==> src/rtl/l17_mat_ctrl.sv <==
// Chunk/output-group/pixel sequencer for the layer-17 16x16 MAC array, plus delayed BRAM2 write strobe.
// Issues one chunk per cycle in RUN, then drains the adder-tree pipeline before pulsing done.
module l17_mat_ctrl #(
   parameter int N_CHUNK  = 4,
   parameter int N_OG     = 4,
   parameter int N_PIX    = 64,
   parameter int PIPE_LAT = 3,
   parameter int AW       = 12
) (
   input  logic          clk,
   input  logic          rst,
   input  logic          start,
   output logic          busy,
   output logic          done,
   output logic [AW-1:0] rd_addr,
   output logic [AW-1:0] w_addr,
   output logic [AW-1:0] bias_addr,
   output logic          load,
   output logic [2:0]    U,
   output logic [2:0]    u_Reg1,
   output logic          wr_en,
   output logic [AW-1:0] wr_addr
);

   localparam int OGW = (N_OG  > 1) ? $clog2(N_OG)  : 1;
   localparam int PXW = (N_PIX > 1) ? $clog2(N_PIX) : 1;

   typedef enum logic [1:0] {
      S_IDLE  = 2'd0,
      S_RUN   = 2'd1,
      S_DRAIN = 2'd2,
      S_DONE  = 2'd3
   } state_t;

   state_t          r_state;
   state_t          w_state_n;

   logic [2:0]      r_chunk;
   logic [OGW-1:0]  r_og;
   logic [PXW-1:0]  r_pix;
   logic [3:0]      r_dcnt;

   logic [2:0]      w_chunk_n;
   logic [OGW-1:0]  w_og_n;
   logic [PXW-1:0]  w_pix_n;
   logic [3:0]      w_dcnt_n;

   logic            r_busy;
   logic            r_done;
   logic [AW-1:0]   r_rd_addr;
   logic [AW-1:0]   r_w_addr;
   logic [AW-1:0]   r_bias_addr;
   logic            r_load;
   logic [2:0]      r_u;
   logic [2:0]      r_u_reg1;
   logic            r_wr_en;
   logic [AW-1:0]   r_wr_addr;

   logic            w_busy_n;
   logic            w_done_n;
   logic [AW-1:0]   w_rd_addr_n;
   logic [AW-1:0]   w_w_addr_n;
   logic [AW-1:0]   w_bias_addr_n;
   logic            w_load_n;
   logic [2:0]      w_u_n;
   logic            w_issue;
   logic            w_last_issue;
   logic            w_pv_in;
   logic [AW-1:0]   w_pa_in;

   // Write-pipeline stage 0 lines up with the issue cycle; wr_en is one register past the last stage.
   logic            r_pv [PIPE_LAT];
   logic [AW-1:0]   r_pa [PIPE_LAT];

   assign w_last_issue = (r_chunk == 3'(N_CHUNK - 1)) &&
                         (r_og    == OGW'(N_OG - 1))  &&
                         (r_pix   == PXW'(N_PIX - 1));

   // State register
   always_ff @(posedge clk) begin
      if (rst) begin
         r_state <= S_IDLE;
      end else begin
         r_state <= w_state_n;
      end
   end

   // Next-state logic
   always_comb begin
      w_state_n = r_state;
      case (r_state)
         S_IDLE:  if (start)                          w_state_n = S_RUN;
         S_RUN:   if (w_last_issue)                   w_state_n = S_DRAIN;
         S_DRAIN: if (r_dcnt == 4'(PIPE_LAT - 1))     w_state_n = S_DONE;
         S_DONE:                                      w_state_n = S_IDLE;
         default:                                     w_state_n = S_IDLE;
      endcase
   end

   // Output logic: next values for the counters and the registered outputs
   always_comb begin
      w_chunk_n = '0;
      w_og_n    = '0;
      w_pix_n   = '0;
      if (r_state == S_RUN && w_state_n == S_RUN) begin
         w_chunk_n = r_chunk;
         w_og_n    = r_og;
         w_pix_n   = r_pix;
         if (r_chunk == 3'(N_CHUNK - 1)) begin
            w_chunk_n = '0;
            if (r_og == OGW'(N_OG - 1)) begin
               w_og_n  = '0;
               w_pix_n = r_pix + PXW'(1);
            end else begin
               w_og_n  = r_og + OGW'(1);
            end
         end else begin
            w_chunk_n = r_chunk + 3'd1;
         end
      end

      w_issue  = (w_state_n == S_RUN);
      w_dcnt_n = (r_state == S_DRAIN) ? r_dcnt + 4'd1 : 4'd0;
      w_busy_n = (w_state_n == S_RUN) || (w_state_n == S_DRAIN);
      w_done_n = (w_state_n == S_DONE);

      w_rd_addr_n   = r_rd_addr;
      w_w_addr_n    = r_w_addr;
      w_bias_addr_n = r_bias_addr;
      w_load_n      = 1'b0;
      w_u_n         = 3'd0;
      if (w_issue) begin
         w_rd_addr_n   = AW'(w_pix_n) * AW'(N_CHUNK) + AW'(w_chunk_n);
         w_w_addr_n    = AW'(w_og_n)  * AW'(N_CHUNK) + AW'(w_chunk_n);
         w_bias_addr_n = AW'(w_og_n);
         w_load_n      = (w_chunk_n == 3'd0);
         w_u_n         = w_chunk_n;
      end

      w_pv_in = w_issue && (w_chunk_n == 3'(N_CHUNK - 1));
      w_pa_in = AW'(w_pix_n) * AW'(N_OG) + AW'(w_og_n);
   end

   always_ff @(posedge clk) begin
      if (rst) begin
         r_chunk     <= '0;
         r_og        <= '0;
         r_pix       <= '0;
         r_dcnt      <= '0;
         r_busy      <= 1'b0;
         r_done      <= 1'b0;
         r_rd_addr   <= '0;
         r_w_addr    <= '0;
         r_bias_addr <= '0;
         r_load      <= 1'b0;
         r_u         <= '0;
         r_u_reg1    <= '0;
         r_wr_en     <= 1'b0;
         r_wr_addr   <= '0;
         for (int i = 0; i < PIPE_LAT; i++) begin
            r_pv[i] <= 1'b0;
            r_pa[i] <= '0;
         end
      end else begin
         r_chunk     <= w_chunk_n;
         r_og        <= w_og_n;
         r_pix       <= w_pix_n;
         r_dcnt      <= w_dcnt_n;
         r_busy      <= w_busy_n;
         r_done      <= w_done_n;
         r_rd_addr   <= w_rd_addr_n;
         r_w_addr    <= w_w_addr_n;
         r_bias_addr <= w_bias_addr_n;
         r_load      <= w_load_n;
         r_u         <= w_u_n;
         r_u_reg1    <= r_u;
         r_pv[0]     <= w_pv_in;
         r_pa[0]     <= w_pa_in;
         for (int i = 1; i < PIPE_LAT; i++) begin
            r_pv[i] <= r_pv[i-1];
            r_pa[i] <= r_pa[i-1];
         end
         r_wr_en <= r_pv[PIPE_LAT-1];
         if (r_pv[PIPE_LAT-1]) begin
            r_wr_addr <= r_pa[PIPE_LAT-1];
         end
      end
   end

   assign busy      = r_busy;
   assign done      = r_done;
   assign rd_addr   = r_rd_addr;
   assign w_addr    = r_w_addr;
   assign bias_addr = r_bias_addr;
   assign load      = r_load;
   assign U         = r_u;
   assign u_Reg1    = r_u_reg1;
   assign wr_en     = r_wr_en;
   assign wr_addr   = r_wr_addr;

endmodule
==> config.mk <==
export PLATFORM = ihp-sg13g2
export DESIGN_NAME = l17_mat_ctrl
export DESIGN_NICKNAME = d
export VERILOG_FILES = /design/src/rtl/l17_mat_ctrl.sv
export SDC_FILE = /design/constraint.sdc
export NUM_CORES = 1
export LEC_CHECK = 0
export BUFFER_PORTS_ARGS = -buffer_cell sg13g2_buf_2
export CAP_MARGIN = 5
export CORE_UTILIZATION = 50
export CTS_CLUSTER_DIAMETER = 60
export CTS_CLUSTER_SIZE = 5
export DETAILED_ROUTE_END_ITERATION = 6
export PLACE_DENSITY = 0.75
export SLEW_MARGIN = 20
export SYNTH_ARGS = -nofsm -noshare
export SYNTH_HDL_FRONTEND = slang
export SYNTH_SLANG_ARGS = --single-unit
==> constraint.sdc <==
create_clock -name clk -period 1.6 [get_ports clk]
set_input_delay 0.08 -clock clk [delete_from_list [all_inputs] [get_ports clk]]
set_output_delay 0.08 -clock clk [all_outputs]
set_load 0.02 [all_outputs]
== Word-level counts from Yosys, hierarchy flattened ==
Memory sizes are Yosys's and may differ from the RTL's. A register that Yosys moved wholly into a read port is not among the register bits.
Cells that the tools add are included.
W data, S select, Z words.

* Mux-type cells: 21
* Equality and inequality tests: 11
* Bitwise operators: 8
* $add $sub $neg: 7
* Reductions and logical operators: 9

{| class="wikitable"
|+ Operator list
! cell !! number
|-
| $mux W12 || 3
|-
| $mux W6 || 3
|-
| $mux W2 || 6
|-
| $eq A2 B2 Y1 const B || 5
|-
| $add A8 B2 Y9 || 1
|-
| $add A8 B3 Y9 || 1
|-
| $pmux W2 S4 || 1
|-
| $add A6 B1 Y6 const B || 1
|-
| $eq A3 B2 Y1 const B || 2
|-
| $eq A6 B6 Y1 const B || 1
|-
| $mux W1 || 6
|-
| $mux W3 || 2
|-
| $or A1 B1 Y1 || 6
|-
| $add A4 B3 Y5 || 1
|-
| $add A4 B1 Y4 const B || 1
|-
| $eq A2 B1 Y1 const B || 2
|-
| $eq A4 B2 Y1 const B || 1
|-
| $logic_and A1 B1 Y1 || 4
|-
| $reduce_or A2 Y1 || 2
|-
| $add A3 B1 Y3 const B || 1
|-
| $logic_not A3 Y1 || 1
|-
| $add A2 B1 Y2 const B || 1
|-
| $logic_not A2 Y1 || 1
|-
| $not A1 Y1 || 2
|-
| $logic_or A1 B1 Y1 || 1
|}

* Input bits: 3
* Register bits after elaboration: 53
* Output and inout bits: 58
* RAM bits: 39
* Word-level logic and storage cells: 72
* Memories: 2

{| class="wikitable"
|+ Memory list
! memory !! words !! width !! rd ports !! clocked after Yosys merged registers in !! write ports !! line !! RTL
|-
| r_pa || 3 || 12 || 3 || 1 || 3 || 73 || <nowiki>logic [AW-1:0] r_pa [PIPE_LAT];</nowiki>
|-
| r_pv || 3 || 1 || 3 || 0 || 3 || 72 || <nowiki>logic r_pv [PIPE_LAT];</nowiki>
|}

== Logic depth before layout (Yosys ltp) ==
Gate-level depths: netlist of run 1.

* Depth after elaboration: 11
* Mapped depth: 8
* Gate-level depth less buffers: 7

== Worst setup path before layout of run 1 ==
Ideal clock, no wire load.

* Kind: flip-flop to flip-flop
* Start point: register r_pix[1]
* End point: register r_rd_addr[7], in the netlist rd_addr[7]
* Period minus slack after synthesis: 1283 ps
* Data required time: 1462 ps
* Arrival: 1145 ps
* Slack: 317 ps
* Path buffers: 0
* Cell stages (with the launch flop): 7
* Setup time: 138 ps
* Cells stage by stage: dfrbpq_1 and4_1 nand4_1 xnor2_1 or3_1 a21o_1 a221oi_1

* Word-level cells in the longest chain between the ends: 8
* Elaborated cells between the ends (all ways): 12
* Classes of those cells: 2 x add/sub; 2 x eq/ne; 6 x mux; 2 x reduce/logical

{| class="wikitable"
|+ RTL lines
! item !! line !! RTL
|-
| from (decl) || 40 || <nowiki>logic [PXW-1:0] r_pix;</nowiki>
|-
| from (signal assigned) || 167 || <nowiki>r_pix <= w_pix_n;</nowiki>
|-
| $eq A6 B6 Y1 || 77 || <nowiki>(r_pix == PXW'(N_PIX - 1));</nowiki>
|-
| $logic_and A1 B1 Y1 || 76 || <nowiki>(r_og == OGW'(N_OG - 1)) &&</nowiki>
|-
| $mux W2 || 93 || <nowiki>S_RUN: if (w_last_issue) w_state_n = S_DRAIN;</nowiki>
|-
| $pmux W2 S4 || 91 || <nowiki>case (r_state)</nowiki>
|-
| $eq A2 B1 Y1 || 105, 122 ||
|-
| $logic_and A1 B1 Y1 || 105 || <nowiki>if (r_state == S_RUN && w_state_n == S_RUN) begin</nowiki>
|-
| $mux W6 / $mux W3 (equally long branches) || 105 ||
|-
| $add A8 B3 Y9 || 133 || <nowiki>w_rd_addr_n = AW'(w_pix_n) * AW'(N_CHUNK) + AW'(w_chunk_n);</nowiki>
|-
| to (signal assigned) || 171 || <nowiki>r_rd_addr <= w_rd_addr_n;</nowiki>
|-
| to (decl) || 50 || <nowiki>logic [AW-1:0] r_rd_addr;</nowiki>
|}

Parallel ways exist; a longest one is shown, timed or not.
A chain may end at the register's enable or synchronous reset.

== Worst setup path after layout of run 1 ==
Same ends and word-level chain as after synthesis.

==> results of run 1 <==
## worst paths after layout
| path | to | slack, ns | cells after the start | startpoint |
|---|---|---|---|---|
| max | rd_addr[7]$_SDFFE_PP0P_ | 0.12 | 6 | r_pix[1]$_SDFF_PP0_ |
| min reg2reg | r_pa[2][3]$_SDFF_PP0_ | 0.25 | 1 | r_pa[1][3]$_SDFF_PP0_ |
| min | busy$_SDFF_PP0_ | 0.04 | 5 | start |
| max reg2reg | rd_addr[7]$_SDFFE_PP0P_ | 0.12 | 6 | r_pix[1]$_SDFF_PP0_ |
## flip-flops by register name, summed over array words and instances (netlist names)
signal     cells
r_pa          17
rd_addr        9
wr_addr        8
r_pix          6
r_dcnt         4
U              3
r_chunk        3
r_pv           3
u_Reg1         3
w_addr         3
bias_addr      2
r_state        2
busy           1
done           1
load           1
r_og           1
wr_en          1
## stage by stage
step | worst slack, ns | power (mW) | area, um^2
floorplan | 0.317 | 2.44 | 5910
global placement | 0.208 | 2.45 | 6060
global route | 0.00183 | 3.81 | 6550
CTS | 0.0854 | 3.71 | 6530
detailed placement | 0.0943 | 2.45 | 6060
finish | 0.124 | 3.68 | 6550
## where the power goes
group	internal (mW)	total (mW)	switching [mW]
Sequential	2.32	2.32	0.00584
Clock	0.775	1.25	0.473
Combinational	0.0264	0.112	0.0851
Total	3.12	3.68	0.563
## area by class of cell
type | instances | area (um^2) | share of cell area [%]
multi-input cells | 168 | 1600 | 24.4
clock buffers | 17 | 392 | 5.99
inverters | 6 | 32.7 | 0.499
repair buffers | 53 | 461 | 7.04
tie cells | 92 | 668 | 10.2
flip-flops and latches | 68 | 3330 | 50.9
clock inverters | 12 | 65.3 | 0.998
## repair_timing
action,4_1_cts,5_1_grt
hold buffers,1,0
hold endpoints to repair,1,0
setup buffers,0,2
endpoints found under the setup margin,0,12
## cells in the mapped netlist, drive strengths merged
master  instances
nor2b          28
or3             2
a221oi          3
a21o            7
and4            2
xnor2           8
nand4           2
xor2            7
buf            36
nor3            2
nand3           7
a21oi          13
nor4            1
nor2           33
tielo           1
a22oi           5
and2            6
tiehi           1
o21ai           5
nand2b         14
or2             3
nand2          20
inv             6
dfrbpq         68
## cells by family after synthesis
group,synth area share (%)
flops,63.4
xor+xnor,4.14
other cells,0.276
compound gates,6.66
simple gates,19.6
buf+inv,5.94
## routing by layer
| metal | vias to the layer above | GRT usage [%] | wire length (um) |
|---|---|---|---|
| Metal1 | 1106 | - | - |
| Metal2 | 804 | 16.5 | 4640 |
| Metal3 | 36 | 8.44 | 3020 |
| Metal4 | 4 | 0 | 91 |
| Metal5 | - | 0 | 12 |
## worst register-to-register path: cells and delay by family (launching register included)
family / cells / stage delay [ns]
AO/OA/AOI/OAI: 2 / 0.24
XOR/XNOR: 1 / 0.20
flip-flops: 1 / 0.26
AND/OR/NAND/NOR: 3 / 0.63
==> impl_metrics.json, run 1 <==
{
  "required_ns": 1.80,
  "cp_cell_sequence": "and4_1 -> nand4_1 -> xnor2_1 -> or3_1 -> a21o_1 -> a221oi_1",
  "drv_fanout": 1,
  "die_area_um2": 18900,
  "grt.overflow.total": 0,
  "path_clk_slew_ns": 0.03,
  "row_count": 26,
  "end_kind": "flip-flop",
  "die_w_um": 138,
  "numCtsBuffers": 17,
  "track_usage_pct": 5.98,
  "drv_cap": 0,
  "critPathTopFamily": "simple AND/OR/NAND/NOR gates",
  "crit_fanout": 8,
  "worstSkewPairLatency_ns": 0.34,
  "diodes": 0,
  "hold_ws_ns": 0.0353,
  "final_cells": 416,
  "drc_errors": 0,
  "rsz0062_at_grt": "false",
  "min_period_ns": 1.48,
  "numPortBuffers": 36,
  "worstMarginPinSlew_ns": 0.289,
  "syn_inst": 280,
  "io_pins": 61,
  "final_core_util_pct": 65.1,
  "ys_seq_elements": 68,
  "grt_pass1_vias": 2037,
  "n_fill_cell": 483,
  "worst_clock_skew_ns": 0.00663,
  "taps": 0,
  "maxSlewHeadroom_pct": 88.5,
  "arrival_ns": 1.67,
  "antenna_found_initial": 0,
  "clk_path_buf_depth": 2,
  "cts_sinks": 68,
  "wl_mm": 7.76,
  "irDropWorstVdd_mv": 4.36,
  "cts.repair.resized": 0,
  "setup_viol": 0,
  "avgSynthCellArea_um2": 18.8,
  "core-area_um2": 10000,
  "path_class": "reg -> reg",
  "finalCritPeriodShare_pct": 92.3,
  "yosys_warnings": 2,
  "leakage_nw": 254,
  "syn_area_um2": 5250,
  "grt_pass1_wl_mm": 12.5,
  "ant_nets": 0,
  "power_density_nw_per_um2": 562,
  "drtPass1Iterations": 4,
  "drive_above_1_share_pct": 13.7,
  "start_kind": "flip-flop",
  "slowest_stage": "dfrbpq_1",
  "max_clock_freq_ghz": 0.677,
  "die_h_um": 138,
  "wl_per_cell_um": 18.6,
  "syn_to_final_growth_pct": 24.6,
  "final_cell_mix": "dfrbpq_1 (68), tiehi (68), buf_2 (37)",
  "grt_max_degree": 17,
  "synthDistinctLibCells": 28,
  "initial_core_util_pct": 52.3,
  "status": "complete, but fails checks",
  "ys_seq_area_share_pct": 63.4,
  "drv_slew": 0,
  "vias": 1950,
  "placed_cells_incl_taps": 384,
  "crit_buf_inv": 0,
  "dp_hpwl_mm": 5.75,
  "place.gp.congestion": 0.492,
  "finalSetupTns_ns": 0,
  "slowest_delay_ns": 0.26,
  "cts_tree": "done",
  "synth_area_leaders": "dfrbpq_1 (63%), buf_1 (4.7%), nor2_1 (4.6%), nor2b_1 (4.5%), nand2_1 (2.8%)",
  "yosys.area.top_type": "dfrbpq_1",
  "finalHoldViolCount": 0,
  "worstHoldPathType": "in -> reg",
  "violations": "fanout limit",
  "initialDrtViolationCount": 107,
  "synth_top_area_share_pct": 63.4,
  "vias_per_cell": 4.69,
  "cts-root-buf": "buf_4",
  "nets": 409,
  "cts_max_level": 4
}
(Power assumes the default switching activity.)
==> run 2, diff against run 1 <==
Clock period 1.6 ns to 1.4 ns, I/O delays scaled along.
==> impl_metrics.json, run 2 (synthesized netlist as in run 1, its figures left out) <==
{
  "power_frac_clock_pct": 33.8,
  "cts-root-buf": "buf_4",
  "core-area_um2": 10000,
  "slowest_stage": "dfrbpq_1",
  "maxSlewHeadroom_pct": 92.2,
  "pwr-share-comb_pct": 3.1,
  "drv_fanout": 1,
  "drtPass1Iterations": 4,
  "track_usage_pct": 5.82,
  "cts_max_level": 4,
  "antenna_found_initial": 0,
  "die_w_um": 138,
  "cts_sinks": 68,
  "vias": 1945,
  "initial_core_util_pct": 52.3,
  "hold-path-endpoint": "busy$_SDFF_PP0_",
  "numPortBuffers": 36,
  "drv_cap": 0,
  "final_common_cell": "tiehi",
  "critPathTopFamily": "buffers and inverters",
  "largest_reg_flops": 17,
  "required_ns": 1.60,
  "vias_per_cell": 4.61,
  "power_density_nw_per_um2": 636,
  "syn_to_final_growth_pct": 25.8,
  "io_pins": 61,
  "worst_clock_skew_ns": 0.00394,
  "switchingPower_uw": 639,
  "reg2reg_slack_ns": 0.07,
  "final_core_util_pct": 65.8,
  "hold_start": "start",
  "worstMarginPinSlew_ns": 0.196,
  "drive_above_1_share_pct": 15.4,
  "cp_cell_sequence": "and4_1 -> nand4_1 -> buf_4 -> o21ai_1 -> buf_2 -> buf_1 -> a22oi_1 -> nor2_1",
  "diodes": 0,
  "die_h_um": 138,
  "setup_viol": 0,
  "seq_power_share_pct": 63.1,
  "worstSkewPairLatency_ns": 0.33,
  "leakage_nw": 244,
  "rsz0062_at_grt": "false",
  "rr_startpoint": "r_pix[2]$_SDFF_PP0_",
  "min_period_ns": 1.33,
  "grt_max_degree": 17,
  "drc_errors": 0,
  "internal_power_mw": 3.56,
  "nets": 415,
  "worst-r2r-cell-count": 8,
  "grt.overflow.total": 0,
  "final_cell_mix": "tiehi (68), dfrbpq_1 (67), buf_2 (39)",
  "rr_endpoint": "rd_addr[4]$_SDFFE_PP0P_",
  "worstHoldPathType": "in -> reg",
  "max_clock_freq_ghz": 0.751,
  "finalHoldViolCount": 0,
  "clk_path_buf_depth": 2,
  "path_class": "reg -> reg",
  "irDropWorstVdd_mv": 6.75,
  "arrival_ns": 1.54,
  "violations": "fanout limit",
  "numCtsBuffers": 17,
  "swShare_pct": 15.2,
  "initialDrtViolationCount": 94,
  "largest-register": "r_pa",
  "whs_path_depth": 5,
  "drv_slew": 0,
  "taps": 0,
  "dp_hpwl_mm": 6.05,
  "finalCritPeriodShare_pct": 95.1,
  "end_kind": "flip-flop",
  "start_kind": "flip-flop",
  "die_area_um2": 18900,
  "path_clk_slew_ns": 0.03,
  "grt_pass1_vias": 1939,
  "status": "complete, but fails checks",
  "place.gp.congestion": 0.493,
  "finalSetupTns_ns": 0,
  "slowest_delay_ns": 0.19,
  "wl_mm": 7.82,
  "grt_pass1_wl_mm": 12.1,
  "crit_buf_inv": 3,
  "crit_fanout": 7,
  "row_count": 26,
  "cts_tree": "done",
  "wl_per_cell_um": 18.5,
  "ant_nets": 0
}
run 2: power groups by stage:
stage / clock network, mW / logic (mW) / registers (mW)
after detailed placement: 0 / 0.121 / 2.68
after global placement: 0 / 0.120 / 2.68
after CTS: 1.46 / 0.123 / 2.65
final: 1.42 / 0.128 / 2.65
after global routing: 1.54 / 0.142 / 2.65
after floorplan: 0 / 0.0967 / 2.69
run 2: metal layers:
metal / wire, um / share of wire (%) / track usage (%)
Metal2: 4630 / 59 / 15.5
Metal3: 3110 / 40 / 8.68
Metal4: 83 / 1.1 / 0
Metal5: 0 / 0 / 0
run 2: metrics by stage:
stage               std cells  power, mW  hold slack, ns  instance area (um^2)  setup WS (ns)
floorplan                 370       2.78           0.246                  5910          0.117
global placement          390       2.80           0.247                  6100         0.0317
detailed placement        390       2.80           0.249                  6100         0.0214
CTS                       420       4.23          0.0252                  6580        0.00170
global route              422       4.34          0.0426                  6610        0.00693
finish                    422       4.20          0.0368                  6610         0.0685
run 2: timing repair:
action | in CTS | in global routing
resized for setup | 0 | 7
endpoints found under the hold margin | 2 | 0
endpoints found under the setup margin | 0 | 8
setup buffers | 0 | 2
hold buffers | 1 | 0
run 2: worst max-delay path by stage:
stage | to | depth (start not counted) | startpoint | slack, ns
CTS | rd_addr[7]$_SDFFE_PP0P_ | 7 | r_chunk[0]$_SDFF_PP0_ | 0.002
global placement | rd_addr[7]$_SDFFE_PP0P_ | 7 | r_chunk[0]$_SDFF_PP0_ | 0.03
finish | rd_addr[4]$_SDFFE_PP0P_ | 8 | r_pix[2]$_SDFF_PP0_ | 0.07
global route | rd_addr[7]$_SDFFE_PP0P_ | 7 | r_chunk[0]$_SDFF_PP0_ | 0.007
detailed placement | rd_addr[7]$_SDFFE_PP0P_ | 7 | r_chunk[0]$_SDFF_PP0_ | 0.02
floorplan | rd_addr[7]$_SDFFE_PP0P_ | 6 | r_pix[1]$_SDFF_PP0_ | 0.12
run 2: worst register-to-register path: stages, from the launching register on:
cell      delay [ns]
dfrbpq_1        0.19
and4_1          0.16
nand4_1         0.13
buf_4           0.12
o21ai_1         0.13
buf_2           0.14
buf_1           0.15
a22oi_1         0.11
nor2_1          0.08
run 2: layout make-up:
cell class,instances,area (um^2)
inverters,6,32.7
flip-flops and latches,68,3330
tie cells,92,668
fillers,506,3440
clock inverters,12,65.3
clock buffers,17,392
repair buffers,59,515
multi-input cells,168,1610
